$ cat config.mk
export PLATFORM = ihp-sg13g2
export DESIGN_NAME = pll_div_gen_flat
export DESIGN_NICKNAME = d
export VERILOG_FILES = /design/src/rtl/pll_div_pkg.sv /design/src/rtl/pll_div_gen_if.sv /design/src/rtl/pll_div_chan.sv /design/src/rtl/pll_div_gen.sv /design/src/flat_wrapper.sv
export SDC_FILE = /design/constraint.sdc
export NUM_CORES = 1
export LEC_CHECK = 0
export ABC_CLOCK_PERIOD_IN_PS = 2800
export BUFFER_PORTS_ARGS = -buffer_cell sg13g2_buf_2
export CAP_MARGIN = 20
export CORE_MARGIN = 20
export CORE_UTILIZATION = 29
export CTS_CLUSTER_SIZE = 5
export DETAILED_ROUTE_END_ITERATION = 6
export SETUP_SLACK_MARGIN = 0.4
export SYNTH_ARGS = -nofsm -noshare
export SYNTH_HDL_FRONTEND = slang
export SYNTH_HIERARCHICAL = 1
export SYNTH_SLANG_ARGS = --single-unit
$ cat constraint.sdc
create_clock -name inclk0 -period 2.8 [get_ports inclk0]
set_input_delay 0.56 -clock inclk0 [delete_from_list [all_inputs] [get_ports inclk0]]
set_output_delay 0.56 -clock inclk0 [all_outputs]
set_load 0.03 [all_outputs]
$ cat src/rtl/pll_div_pkg.sv
// Shared types, defaults and the configuration clamp for the divider clock generator.
package pll_div_pkg;

  // Default channel counter width; the cfg_t fields below are this wide.
  localparam int CNT_W_DFLT    = 8;
  // Reset divide and high-time loaded into every channel.
  localparam int DEF_DIV_DFLT  = 16;
  localparam int DEF_HIGH_DFLT = 8;
  // Stable cycles required after the last config event before locked rises.
  localparam int LOCK_CNT_DFLT = 16;
  // Width of the lock counter.
  localparam int LOCK_W        = 16;

  typedef logic [CNT_W_DFLT-1:0] cnt_t;

  // One channel's programmable timing.
  typedef struct packed {
    cnt_t div;    // period in inclk0 cycles
    cnt_t high;   // cycles the output is high within a period
    cnt_t phase;  // counter value loaded on resync
  } cfg_t;

  // Force a requested configuration into the legal range. The divide is fixed
  // first so that high and phase are limited against the value actually used.
  function automatic cfg_t cfg_clamp(input cfg_t req);
    cfg_t r;
    r = req;
    if (r.div < cnt_t'(2)) r.div = cnt_t'(2);
    if (r.high == '0) r.high = cnt_t'(1);
    if (r.high >= r.div) r.high = r.div - cnt_t'(1);
    if (r.phase >= r.div) r.phase = r.div - cnt_t'(1);
    return r;
  endfunction

endpackage

$ cat src/rtl/pll_div_gen_if.sv
// Configuration write port of the divider clock generator.
//
// Handshake: a write transfers on a rising inclk0 edge where cfg_valid and
// cfg_ready are both high. The master holds cfg_ch/cfg_div/cfg_high/cfg_phase
// stable while cfg_valid is high and may not withdraw cfg_valid before the
// transfer. cfg_ready is low while any channel holds an unapplied update, so at
// most one update is outstanding. A write to a channel number >= NUM_CH is
// accepted and discarded.
interface pll_div_gen_if #(
  parameter int NUM_CH = 4,
  parameter int CNT_W  = pll_div_pkg::CNT_W_DFLT
);
  localparam int CH_W = (NUM_CH > 1) ? $clog2(NUM_CH) : 1;

  logic             cfg_valid;
  logic             cfg_ready;
  logic [CH_W-1:0]  cfg_ch;
  logic [CNT_W-1:0] cfg_div;
  logic [CNT_W-1:0] cfg_high;
  logic [CNT_W-1:0] cfg_phase;

  modport master (
    output cfg_valid, cfg_ch, cfg_div, cfg_high, cfg_phase,
    input  cfg_ready
  );

  modport slave (
    input  cfg_valid, cfg_ch, cfg_div, cfg_high, cfg_phase,
    output cfg_ready
  );
endinterface

$ cat src/rtl/pll_div_chan.sv
// One output channel: free-running period counter, active and shadow timing
// registers, wrap-aligned update and registered clock output.
module pll_div_chan
  import pll_div_pkg::*;
#(
  parameter int CNT_W    = CNT_W_DFLT,
  parameter int DEF_DIV  = DEF_DIV_DFLT,
  parameter int DEF_HIGH = DEF_HIGH_DFLT
) (
  input  logic             clk,
  input  logic             rst_n,
  input  logic             wr_en,     // accepted write targets this channel
  input  logic [CNT_W-1:0] wr_div,    // already clamped
  input  logic [CNT_W-1:0] wr_high,
  input  logic [CNT_W-1:0] wr_phase,
  input  logic             resync,
  output logic             clk_out,
  output logic             pending,   // shadow holds an unapplied update
  output logic             apply      // shadow moves to active on this edge
);

  logic [CNT_W-1:0] cnt;
  logic [CNT_W-1:0] div_a, high_a, phase_a;
  logic [CNT_W-1:0] div_s, high_s, phase_s;
  logic             wrap;

  // Last count of the current period; the next period starts at zero.
  assign wrap  = (cnt == div_a - 1'b1);

  // A pending update lands on a period boundary or on resync, never mid-period,
  // so the output never produces a shortened pulse.
  assign apply = pending & (wrap | resync);

  // Counter, timing registers and output flop.
  always_ff @(posedge clk or negedge rst_n) begin
    if (!rst_n) begin
      cnt     <= '0;
      div_a   <= CNT_W'(DEF_DIV);
      high_a  <= CNT_W'(DEF_HIGH);
      phase_a <= '0;
      div_s   <= CNT_W'(DEF_DIV);
      high_s  <= CNT_W'(DEF_HIGH);
      phase_s <= '0;
      pending <= 1'b0;
      clk_out <= 1'b0;
    end else begin
      // Output reflects the period position before this edge.
      clk_out <= (cnt < high_a);

      // Resync jumps to the phase of whichever timing is active afterwards.
      if (resync) begin
        cnt <= apply ? phase_s : phase_a;
      end else if (wrap) begin
        cnt <= '0;
      end else begin
        cnt <= cnt + 1'b1;
      end

      if (apply) begin
        div_a   <= div_s;
        high_a  <= high_s;
        phase_a <= phase_s;
        pending <= 1'b0;
      end

      // A write arrives only while nothing is pending, so it never races apply.
      if (wr_en) begin
        div_s   <= wr_div;
        high_s  <= wr_high;
        phase_s <= wr_phase;
        pending <= 1'b1;
      end
    end
  end

endmodule

$ cat src/rtl/pll_div_gen.sv
// Multi-channel divider clock generator: config handshake and channel decode,
// resync fan-out to all channels, and the lock indicator.
// areset_n asserts asynchronously; its release is expected to be already
// synchronous to inclk0 (supplied by the upstream reset bridge).
module pll_div_gen
  import pll_div_pkg::*;
#(
  parameter int NUM_CH   = 4,
  parameter int CNT_W    = CNT_W_DFLT,    // must not exceed CNT_W_DFLT
  parameter int LOCK_CNT = LOCK_CNT_DFLT,
  parameter int DEF_DIV  = DEF_DIV_DFLT,
  parameter int DEF_HIGH = DEF_HIGH_DFLT
) (
  input  logic              inclk0,
  input  logic              areset_n,
  pll_div_gen_if.slave      cfg,
  input  logic              resync,
  output logic [NUM_CH-1:0] clk_out,
  output logic              locked
);

  localparam int CH_W = (NUM_CH > 1) ? $clog2(NUM_CH) : 1;

  logic              accept;
  logic [NUM_CH-1:0] wr_en;
  logic [NUM_CH-1:0] pending;
  logic [NUM_CH-1:0] apply;
  cfg_t              raw_cfg;
  cfg_t              clamp_cfg;
  logic [LOCK_W-1:0] lock_cnt;

  assign accept        = cfg.cfg_valid & cfg.cfg_ready;
  assign cfg.cfg_ready = ~|pending;

  // Clamp once at the port so every channel stores only legal timing.
  assign raw_cfg   = '{div: cnt_t'(cfg.cfg_div), high: cnt_t'(cfg.cfg_high),
                       phase: cnt_t'(cfg.cfg_phase)};
  assign clamp_cfg = cfg_clamp(raw_cfg);

  genvar gi;
  generate
    for (gi = 0; gi < NUM_CH; gi++) begin : g_ch
      // Out-of-range channel numbers match no channel and are dropped here.
      assign wr_en[gi] = accept & (cfg.cfg_ch == CH_W'(gi));

      pll_div_chan #(
        .CNT_W    (CNT_W),
        .DEF_DIV  (DEF_DIV),
        .DEF_HIGH (DEF_HIGH)
      ) u_chan (
        .clk      (inclk0),
        .rst_n    (areset_n),
        .wr_en    (wr_en[gi]),
        .wr_div   (clamp_cfg.div[CNT_W-1:0]),
        .wr_high  (clamp_cfg.high[CNT_W-1:0]),
        .wr_phase (clamp_cfg.phase[CNT_W-1:0]),
        .resync   (resync),
        .clk_out  (clk_out[gi]),
        .pending  (pending[gi]),
        .apply    (apply[gi])
      );
    end
  endgenerate

  // Lock counter: restarts on any config event (including discarded writes),
  // otherwise counts up and saturates at LOCK_CNT.
  always_ff @(posedge inclk0 or negedge areset_n) begin
    if (!areset_n) begin
      lock_cnt <= '0;
    end else if (accept | (|apply) | resync) begin
      lock_cnt <= '0;
    end else if (lock_cnt != LOCK_W'(LOCK_CNT)) begin
      lock_cnt <= lock_cnt + 1'b1;
    end
  end

  assign locked = (lock_cnt == LOCK_W'(LOCK_CNT));

endmodule

$ cat src/flat_wrapper.sv
// flat-port wrapper written by rule: the top's interface ports become plain ports
module pll_div_gen_flat import pll_div_pkg::*;
#(
  parameter int NUM_CH   = 4,
  parameter int CNT_W    = CNT_W_DFLT,                                 
  parameter int LOCK_CNT = LOCK_CNT_DFLT,
  parameter int DEF_DIV  = DEF_DIV_DFLT,
  parameter int DEF_HIGH = DEF_HIGH_DFLT
)
  (inclk0, areset_n, resync, clk_out, locked, cfg_cfg_valid, cfg_cfg_ch, cfg_cfg_div, cfg_cfg_high, cfg_cfg_phase, cfg_cfg_ready);
  pll_div_gen_if #(.NUM_CH(NUM_CH), .CNT_W(CNT_W)) cfg_i ();
  input  logic inclk0;
  input  logic areset_n;
  input  logic resync;
  output logic [NUM_CH-1:0] clk_out;
  output logic locked;
  input wire logic [$bits(cfg_i.cfg_valid)-1:0] cfg_cfg_valid;
  input wire logic [$bits(cfg_i.cfg_ch)-1:0] cfg_cfg_ch;
  input wire logic [$bits(cfg_i.cfg_div)-1:0] cfg_cfg_div;
  input wire logic [$bits(cfg_i.cfg_high)-1:0] cfg_cfg_high;
  input wire logic [$bits(cfg_i.cfg_phase)-1:0] cfg_cfg_phase;
  output wire logic [$bits(cfg_i.cfg_ready)-1:0] cfg_cfg_ready;
  assign cfg_i.cfg_valid = cfg_cfg_valid;
  assign cfg_i.cfg_ch = cfg_cfg_ch;
  assign cfg_i.cfg_div = cfg_cfg_div;
  assign cfg_i.cfg_high = cfg_cfg_high;
  assign cfg_i.cfg_phase = cfg_cfg_phase;
  assign cfg_cfg_ready = cfg_i.cfg_ready;
  pll_div_gen #(.NUM_CH(NUM_CH), .CNT_W(CNT_W), .LOCK_CNT(LOCK_CNT), .DEF_DIV(DEF_DIV), .DEF_HIGH(DEF_HIGH)) u_core (.inclk0(inclk0), .areset_n(areset_n), .cfg(cfg_i), .resync(resync), .clk_out(clk_out), .locked(locked));
endmodule
==> results.yml, run 1 <==
run_status:
  outcome: "finished clean"
worst_setup_path:
  cp-start-kind: "register"
  critPathKind: "register to register"
  critPathMostFrequentCell: "nor4_2"
  end_kind: "register"
  cp.required_ns: 2.94
  max_stage_delay_ns: 0.34
  crit_chain: "nor4_2 > xor2_1 > a221oi_1 > nor4_2 > o21ai_1 > inv_1 > nor4_1 > nand3b_1 > buf_4 > buf_1 > nor2_1"
  cp_max_fo: 8
  critPathSlowestCell: "nor4_1"
  cp.arrival_ns: 2.30
power:
  p_int_mw: 11.9
  switching_share_pct: 21.7
  p_sw_mw: 3.29
  vdd.ir_drop.worst_v: 0.00689
  powerDensity_nw_per_um2: 586
  power_leakage_nw: 3310
  combPwrFrac_pct: 18.0
  power_frac_clock_pct: 30.6
  seq_power_share_pct: 51.4
yosys:
  yosysMostFrequentCell: "dfrbpq_1"
  ys_seq_area_share_pct: 54.0
  synth_nets: 1077
  synth_seq_cells: 248
  ys.flop_type: "dfrbpq_1"
  yosys_warnings: 8
  yosys.cell_types.count: 33
  synthesis.instances: 1047
  synth.cell_area_sq_um: 22500
  synth.area.top_cells: "dfrbpq_1 54%, mux2_1 20%, xor2_1 2.1%"
  yosys.area.top_type: "dfrbpq_1"
  synth_top_area_share_pct: 54.0
  avgSynthCellArea_sq_um: 21.5
  yosys-top-cells-count: "248 x dfrbpq_1, 243 x mux2_1, 52 x nor2_1"
clock_tree:
  path_clk_slew_ns: 0.02
  htree_levels: 3
  cts_tree: "built"
  cts-root-buf: "buf_16"
  cts_made_buffers: 59
  clockBufferDepth: 3
  insertion_delay_ns: 0.27
  cts_sinks: 248
detailed_routing:
  ant_nets: 0
  first_iter_violations: 375
  drc_errors: 0
  vias: 8289
  firstDrtPassIters: 4
  routedWlPerCell_um: 34.5
  via_per_inst: 6.79
  routed_wirelength_um: 42100
global_routing:
  grt_pass1_vias: 8916
  grt-ovfl-total: 0
  grt_max_degree: 9
  antenna_found_initial: 0
  grt_use_total_pct: 5.41
  grt_first_pass_wirelength_um: 64600
floorplan:
  tap_cells: 0
  die_w_um: 318
  die_h_um: 318
  die-area_sq_um: 101000
  floorplan.initialDensity_pct: 29.7
  io_pins: 36
  rows: 72
  core_sq_um: 75600
timing:
  max_freq_ghz: 0.463
  slew_violations: 0
  finalHoldViolations: 0
  post-route-period-util_pct: 77.1
  setup_viol: 0
  drv_fanout: 0
  worst_pin_slew_ns: 0.616
  period_needed_ns: 2.16
  setup_tns_ns: 0
  fin_skew_ns: 0.0101
  slew_headroom_pct: 75.4
  fin_ws_ns: 0.641
  grt_setup_unrepaired: "false"
placement:
  hpwlAfterDp_um: 32000
  dpl_worst_slack_ns: 0.477
  finalWeightedCongestion: 0.493
  io_buffers: 35
flow_run:
  max_cap_viol_count: 0
min_path:
  holdCritPathClass: "register to register"
finish:
  syn_to_final_growth_pct: 15.5
  drive_above_1_share_pct: 10.7
  fill_cells: 4627
  num-nets-final: 1245
  antennaDiodeCount: 0
[placed cells by master, fill, tap and decap left out]
cell type	netlist	final
and4_2	1	1
and3_1	1	1
buf_2	1	43
xor2_1	32	32
nor2_1	52	52
and2_1	11	11
and4_1	9	9
inv_1	39	39
nor3_1	42	42
nor4_1	12	12
or3_1	2	2
mux2_1	243	243
inv_2	0	1
xnor2_1	31	31
and2_2	1	1
buf_4	5	1
nand3b_1	13	13
dfrbpq_1	248	248
nor2b_1	25	25
or2_1	4	4
a21oi_1	21	21
nand2b_1	50	50
nand4_1	10	10
buf_1	36	113
nand3_1	17	17
a21o_1	33	33
a221oi_1	12	12
a22oi_1	8	8
mux2_2	8	8
nor4_2	10	10
nand2_1	26	26
o21ai_1	35	35
buf_16	8	65
nor2_2	1	1
[kinds of logic after synthesis]
| kind of cell | after synthesis | synth area share, % |
|---|---|---|
| AO/OA/AOI/OAI | 109 | 5.28 |
| AND/OR/NAND/NOR | 287 | 12.2 |
| buffers and inverters | 89 | 4.08 |
| XOR/XNOR | 63 | 4.07 |
| flip-flops | 248 | 54.0 |
| multiplexers | 251 | 20.3 |
[registers in the layout, summed over array words and instances, names as in the netlist]
name,cells
u_core/lock_cnt,16
u_core/g_ch.u_chan/high_s,32
u_core/g_ch.u_chan/phase_s,32
u_core/g_ch.u_chan/clk_out,4
u_core/g_ch.u_chan/cnt,32
u_core/g_ch.u_chan/phase_a,32
u_core/g_ch.u_chan/pending,4
u_core/g_ch.u_chan/div_s,32
u_core/g_ch.u_chan/high_a,32
u_core/g_ch.u_chan/div_a,32
[critical path, delay by kind of cell (launching register included)]
kind / cells / cell delay [ns]
buf+inv: 3 / 0.37
xor+xnor: 1 / 0.11
simple gates: 5 / 0.94
flops: 1 / 0.22
compound gates: 2 / 0.39
[power by group through the flow]
stage	clock [mW]	combinational (mW)	sequential (mW)
after global placement	0	2.62	7.84
after floorplan	0	2.26	7.45
final	4.66	2.73	7.81
after global routing	4.82	3.00	7.98
after detailed placement	0	2.69	7.86
after CTS	4.67	2.72	7.84
[cell type report]
class | count | area, sq um | share of cell area, %
Clock buffer | 65 | 2950 | 11.4
Clock inverter | 1 | 7.26 | 0.0280
Inverter | 39 | 212 | 0.818
Multi-Input combinational cell | 710 | 9420 | 36.3
Sequential cell | 248 | 12100 | 46.8
Timing Repair Buffer | 157 | 1220 | 4.72
[per-stage QoR]
stage | power (mW) | utilization [%] | instances | hold slack (ns) | instance area (sq um)
6_report | 15.2 | 34.3 | 1220 | 0.313 | 26000
5_1_grt | 15.8 | 34.3 | 1220 | 0.322 | 26000
4_1_cts | 15.2 | 34.3 | 1219 | 0.303 | 25900
3_5_place_dp | 10.5 | 30.4 | 1153 | 0.309 | 23000
3_3_place_gp | 10.5 | 30.4 | 1153 | 0.303 | 23000
2_1_floorplan | 9.72 | - | 1047 | 0.299 | 22500
[worst paths after layout]
check	startpoint	endpoint	slack (ns)	cells after the start
worst max-delay path	u_core/g_ch[2].u_chan/div_a[0]$_DFFE_PN0P_	u_core/lock_cnt[14]$_DFFE_PN0P_	0.64	11
worst min-delay path	u_core/g_ch[1].u_chan/phase_a[5]$_DFF_PN0_	u_core/g_ch[1].u_chan/phase_a[5]$_DFF_PN0_	0.31	1
worst min register to register	u_core/g_ch[1].u_chan/phase_a[5]$_DFF_PN0_	u_core/g_ch[1].u_chan/phase_a[5]$_DFF_PN0_	0.31	1
worst max register to register	u_core/g_ch[2].u_chan/div_a[0]$_DFFE_PN0P_	u_core/lock_cnt[14]$_DFFE_PN0P_	0.64	11
min in group asynchronous	areset_n	u_core/g_ch[3].u_chan/clk_out$_DFF_PN0_	0.55	1
max in group asynchronous	areset_n	u_core/g_ch[1].u_chan/div_s[2]$_DFFE_PN0P_	1.39	5
[per-layer routing]
| metal | wire length, um | global-route usage, % | vias to the layer above | share of wire (%) |
|---|---|---|---|---|
| Metal1 | - | - | 4249 | - |
| Metal2 | 21600 | 12.9 | 3910 | 51 |
| Metal3 | 19300 | 9.11 | 128 | 46 |
| Metal4 | 1070 | 0 | 2 | 2.5 |
| Metal5 | 81 | 0 | - | 0.19 |
[timing repair]
item / in CTS / in global routing
resized for setup: 0 / 0
hold buffers: 0 / 0
setup buffers: 0 / 1
endpoints found under the setup margin: 0 / 8
(Power assumes the default switching activity.)
==> inputs of run 2 (changes only) <==
--- a/config.mk
+++ b/config.mk
@@ -5,7 +5,7 @@
 export SDC_FILE = /design/constraint.sdc
 export NUM_CORES = 1
 export LEC_CHECK = 0
-export ABC_CLOCK_PERIOD_IN_PS = 2800
+export ABC_CLOCK_PERIOD_IN_PS = 2000
 export BUFFER_PORTS_ARGS = -buffer_cell sg13g2_buf_2
 export CAP_MARGIN = 20
 export CORE_MARGIN = 20
==> constraint.sdc (replaced) <==
create_clock -name inclk0 -period 2 [get_ports inclk0]
set_input_delay 0.4 -clock inclk0 [delete_from_list [all_inputs] [get_ports inclk0]]
set_output_delay 0.4 -clock inclk0 [all_outputs]
set_load 0.03 [all_outputs]
==> run 2 against run 1 <==
Net effect: cell count rose by 4.5%; wire length rose by 4.1%; hold slack barely moved; highest routed layer unchanged; global-route usage rose by 0.093 points.
==> results.yml, run 2 (synthesis gave the netlist of run 1 again) <==
global_routing:
  grt_max_degree: 9
  grt_first_pass_wirelength_um: 65400
  grt_pass1_vias: 8840
  antenna_found_initial: 0
  grt-ovfl-total: 0
  grt_use_total_pct: 5.50
timing:
  worst_pin_slew_ns: 0.282
  fin_skew_ns: 0.00788
  setup_tns_ns: 0
  finalHoldViolations: 0
  slew_headroom_pct: 88.7
  max_freq_ghz: 0.583
  drv_fanout: 0
  post-route-period-util_pct: 85.7
  setup_viol: 0
  fin_ws_ns: 0.285
  slew_violations: 0
  period_needed_ns: 1.71
  grt_setup_unrepaired: "true"
placement:
  dpl_worst_slack_ns: 0.0863
  finalWeightedCongestion: 0.464
  io_buffers: 35
  hpwlAfterDp_um: 32800
  place_area_sq_um: 23200
power:
  total_power_mw: 21.7
  p_sw_mw: 4.71
  combPwrFrac_pct: 19.2
  switching_share_pct: 21.7
  seq_power_share_pct: 50.4
  vdd.ir_drop.worst_v: 0.0168
  power_frac_clock_pct: 30.4
  powerDensity_nw_per_um2: 794
  power_leakage_nw: 3250
  p_int_mw: 16.9
clock_tree:
  path_clk_slew_ns: 0.02
  cts-root-buf: "buf_16"
  cts_hold_buf: 0
  cts_sinks: 248
  cts_tree: "built"
  cts_made_buffers: 59
  insertion_delay_ns: 0.28
  clockBufferDepth: 3
  htree_levels: 3
detailed_routing:
  vias: 8496
  first_iter_violations: 378
  routed_wirelength_um: 43800
  drc_errors: 0
  route.top_layer_used: "Metal5"
  route.metal4.wl_um: 555
  firstDrtPassIters: 4
  via_per_inst: 6.66
  ant_nets: 0
  wirelength_metal2_um: 23900
  routedWlPerCell_um: 34.3
  dr_wl_metal3_um: 19200
worst_setup_path:
  max_stage_delay_ns: 0.22
  cp-start-kind: "register"
  cp.arrival_ns: 1.87
  critPathSlowestCell: "nor4_2"
  crit_chain: "nor4_2 > buf_1 > and4_1 > a221oi_1 > nor4_2 > o21ai_1 > buf_1 > buf_2 > buf_8 > buf_8 > mux2_2"
  cp.required_ns: 2.16
  end_kind: "register"
  cp_max_fo: 5
  critPathKind: "register to register"
floorplan:
  rows: 72
  die_h_um: 318
  core_sq_um: 75600
  die_w_um: 318
  die-area_sq_um: 101000
  floorplan.initialDensity_pct: 29.7
  tap_cells: 0
  io_pins: 36
run_status:
  outcome: "finished clean"
finish:
  design_area_sq_um: 27300
  syn_to_final_growth_pct: 21.3
  layout_commonest_cell: "dfrbpq_1"
  final_cell_mix: "233 x dfrbpq_1, 231 x mux2_1, 119 x buf_1"
  drive_above_1_share_pct: 18.4
  antennaDiodeCount: 0
  num-nets-final: 1292
min_path:
  holdCritPathClass: "register to register"
flow_run:
  max_cap_viol_count: 0
## run 2: cell count changes in the layout (fill, tap and decap cells not counted), moves of 7 or more
cell,delta
buf_2,+17
buf_8,+17
dfrbpq_1,-15
dfrbpq_2,+15
mux2_1,-12
mux2_2,+12
nor2_1,-11
nor2_2,+11
buf_16,+10
nor3_1,-7
nor3_2,+7
## run 2: area by class of cell
class | count | area (sq um)
Sequential cell | 248 | 12200
Multi-Input combinational cell | 710 | 9580
Timing Repair Buffer | 204 | 2290
Inverter | 39 | 220
Clock inverter | 1 | 7.26
Fill cell | 4563 | 48400
Clock buffer | 73 | 3010
## run 2: worst max-delay path: cells and delay by family (launching register included)
kind,cells,cell delay [ns]
mux,1,0.13
simple gates,3,0.58
compound gates,2,0.21
flops,1,0.18
buf+inv,5,0.48
## run 2: path summary, 6_finish.rpt
kind / startpoint / to / slack (ns) / depth (start not counted)
max in group asynchronous: areset_n / u_core/g_ch[1].u_chan/high_a[2]$_DFFE_PN0P_ / 0.95 / 4
setup / recovery: u_core/g_ch[1].u_chan/div_a[2]$_DFFE_PN0P_ / u_core/g_ch[1].u_chan/high_a[1]$_DFFE_PN0P_ / 0.29 / 11
hold reg to reg: u_core/g_ch[3].u_chan/div_s[5]$_DFFE_PN0P_ / u_core/g_ch[3].u_chan/div_a[5]$_DFFE_PN0P_ / 0.31 / 1
setup reg to reg: u_core/g_ch[1].u_chan/div_a[2]$_DFFE_PN0P_ / u_core/g_ch[1].u_chan/high_a[1]$_DFFE_PN0P_ / 0.29 / 11
hold / removal: u_core/g_ch[3].u_chan/div_s[5]$_DFFE_PN0P_ / u_core/g_ch[3].u_chan/div_a[5]$_DFFE_PN0P_ / 0.31 / 1
min in group asynchronous: areset_n / u_core/g_ch[3].u_chan/clk_out$_DFF_PN0_ / 0.49 / 2
## run 2: repair_timing
action                                  4_1_cts  5_1_grt
endpoints found under the setup margin      185      209
resized for setup                            56       71
cloned                                        0        0
setup buffers                                17       20
pin swaps                                    21       22
## run 2: stage by stage
step / util [%] / cells / hold slack (ns)
finish: 36.1 / 1275 / 0.313
global route: 36.1 / 1275 / 0.311
CTS: 35.3 / 1255 / 0.278
detailed placement: 30.7 / 1164 / 0.310
global placement: 30.7 / 1164 / 0.305
floorplan: - / 1047 / 0.299
## run 2: routing by layer
metal   global-route usage [%]  up-vias
Metal5                       0        -
Metal4                       0        2
Metal3                    8.73      109
Metal2                    13.8     4031
Metal1                       -     4354
## run 2: power groups by stage
stage          sequential, mW  clock, mW  combinational [mW]
6_report                 10.9       6.58                4.16
5_1_grt                  11.1       6.82                4.53
2_1_floorplan            10.4          0                3.19
4_1_cts                  10.9       6.61                4.02
3_3_place_gp             10.9          0                3.73
3_5_place_dp             11.0          0                3.85
==> inputs of run 3 (changes only) <==
--- a/config.mk
+++ b/config.mk
@@ -6,7 +6,7 @@
 export NUM_CORES = 1
 export LEC_CHECK = 0
 export ABC_CLOCK_PERIOD_IN_PS = 2000
-export BUFFER_PORTS_ARGS = -buffer_cell sg13g2_buf_2
+export BUFFER_PORTS_ARGS = -buffer_cell sg13g2_buf_1
 export CAP_MARGIN = 20
 export CORE_MARGIN = 20
 export CORE_UTILIZATION = 29
==> run 3 against run 2 <==
Net effect: clock skew grew 0.0029 ns; clock power is essentially flat; critical endpoint is now u_core/lock_cnt[5]$_DFFE_PN0P_; hold slack lost 0.0034 ns; sequential share of layout area is essentially flat; wire length is essentially flat; maximum frequency shrank 6.9%; clock-buffer cell count is the same.
==> results.yml, run 3 (synthesis gave the netlist of run 1 again) <==
run_status:
  outcome: "finished clean"
worst_setup_path:
  rr_startpoint: "u_core/g_ch[1].u_chan/div_a[2]$_DFFE_PN0P_"
  r2r_end: "u_core/lock_cnt[5]$_DFFE_PN0P_"
  cp.arrival_ns: 1.99
  end_kind: "register"
  regToRegSetupSlack_ns: 0.16
  cp.required_ns: 2.15
  critPathKind: "register to register"
  cp_max_fo: 6
  rr_worst_depth: 12
  critPathLaunch: "u_core/g_ch[1].u_chan/div_a[2]$_DFFE_PN0P_"
  setup.worst_path.end: "u_core/lock_cnt[5]$_DFFE_PN0P_"
  cp-start-kind: "register"
power:
  power_leakage_nw: 3250
  seq_power_share_pct: 50.4
  p_int_mw: 16.9
  combPwrFrac_pct: 19.2
  p_sw_mw: 4.73
  powerDensity_nw_per_um2: 795
  power_frac_clock_pct: 30.4
  switching_share_pct: 21.8
  total_power_mw: 21.7
  vdd.ir_drop.worst_v: 0.0132
detailed_routing:
  route.metal4.wl_um: 1190
  vias: 8631
  via_per_inst: 6.72
  dr_wl_metal3_um: 19400
  first_iter_violations: 415
  routedWlPerCell_um: 34.1
  firstDrtPassIters: 5
  ant_nets: 0
  routed_wirelength_um: 43800
  wirelength_metal2_um: 23200
  drc_errors: 0
min_path:
  holdCritPathClass: "register to register"
  hp-start: "u_core/g_ch[1].u_chan/high_s[4]$_DFFE_PN0P_"
finish:
  final_cell_mix: "235 x dfrbpq_1, 233 x mux2_1, 139 x buf_1"
  fill_cells: 4560
  drive_above_1_share_pct: 17.3
  instances_no_fill: 1285
  syn_to_final_growth_pct: 21.2
  antennaDiodeCount: 0
  layout_commonest_cell: "dfrbpq_1"
  num-nets-final: 1302
clock_tree:
  cts-root-buf: "buf_16"
  cts_tree: "built"
  path_clk_slew_ns: 0.02
  cts_made_buffers: 59
  cts_sinks: 248
  cts_hold_buf: 0
  clockBufferDepth: 3
  insertion_delay_ns: 0.28
  htree_levels: 3
global_routing:
  grt_use_total_pct: 5.58
  grt-ovfl-total: 0
  grt_max_degree: 9
  grt_pass1_vias: 9066
  antenna_found_initial: 0
  grt_first_pass_wirelength_um: 66300
floorplan:
  die_w_um: 318
  floorplan.initialDensity_pct: 29.7
  io_pins: 36
  core_sq_um: 75600
  rows: 72
  tap_cells: 0
  die-area_sq_um: 101000
  die_h_um: 318
placement:
  hpwlAfterDp_um: 33000
  place_inst: 1178
  finalWeightedCongestion: 0.463
  io_buffers: 35
timing:
  worst_pin_slew_ns: 0.386
  slew_violations: 0
  drv_fanout: 0
  post-route-period-util_pct: 92.1
  slew_headroom_pct: 84.6
  setup_viol: 0
  grt_setup_unrepaired: "true"
  fin_skew_ns: 0.0108
  period_needed_ns: 1.84
  max_freq_ghz: 0.543
  finalHoldViolations: 0
flow_run:
  max_cap_viol_count: 0
[run 3: changes by cell type in the layout (fill, tap and decap cells not counted), sizes merged]
cell  before  now
buf      277  287
[run 3: repair_timing]
item                                    in CTS  in global routing
cloned                                       0                  0
pin swaps                                   20                 25
resized for setup                           58                 75
setup buffers                               23                 10
endpoints found under the setup margin     169                211
[run 3: stage by stage]
stage	hold WS, ns	setup slack, ns	TNS [ns]	area (sq um)	utilization, %
finish	0.310	0.159	0	27200	36.0
global placement	0.308	-0.00971	-0.0645	23300	30.8
floorplan	0.299	0.276	0	22600	-
detailed placement	0.308	-0.00609	-0.0110	23300	30.8
CTS	0.309	0.172	0	26800	35.4
global route	0.300	-0.0203	-0.110	27200	36.0
[run 3: power by group through the flow]
stage          Combinational (mW)  Sequential [mW]  Clock [mW]
6_report                     4.16             10.9        6.59
5_1_grt                      4.55             11.1        6.83
4_1_cts                      4.03             10.9        6.62
3_5_place_dp                 3.86             11.0           0
3_3_place_gp                 3.75             10.9           0
2_1_floorplan                3.19             10.4           0
[run 3: routing by layer]
metal	part of all wire, %	vias to the layer above	track usage [%]
Metal5	0	-	0
Metal4	2.7	0	0.150
Metal3	44	187	8.95
Metal2	53	4069	13.7
Metal1	-	4375	-
[run 3: critical path: stages, from the launching register on]
cell and delay [ns]:
dfrbpq_2 0.18, nor4_2 0.22, xor2_1 0.11, a221oi_1 0.18, nor4_2 0.08, o21ai_1 0.12, buf_2 0.13, inv_4 0.04
nor4_2 0.21, nand3b_1 0.18, buf_8 0.13, buf_8 0.08, nor2_2 0.04
[run 3: how the worst min path moves through the flow]
| stage | end | slack (ns) | cells after the start |
|---|---|---|---|
| global placement | u_core/g_ch[1].u_chan/phase_a[2]$_DFF_PN0_ | 0.31 | 1 |
| finish | u_core/g_ch[1].u_chan/high_a[4]$_DFFE_PN0P_ | 0.31 | 1 |
| detailed placement | u_core/g_ch[3].u_chan/div_a[7]$_DFFE_PN0P_ | 0.31 | 1 |
| floorplan | u_core/g_ch[0].u_chan/div_a[6]$_DFFE_PN0P_ | 0.30 | 1 |
| global route | u_core/g_ch[1].u_chan/div_a[6]$_DFFE_PN0P_ | 0.30 | 1 |
| CTS | u_core/g_ch[1].u_chan/high_a[4]$_DFFE_PN0P_ | 0.31 | 1 |
[run 3: area by class of cell]
| cell class | count | area [sq um] | share of cell area (%) |
|---|---|---|---|
| repair buffers | 214 | 2250 | 8.27 |
| clock inverters | 1 | 7.26 | 0.0266 |
| multi-input cells | 710 | 9590 | 35.2 |
| flip-flops and latches | 248 | 12200 | 44.7 |
| clock buffers | 73 | 3010 | 11.0 |
| inverters | 39 | 218 | 0.799 |
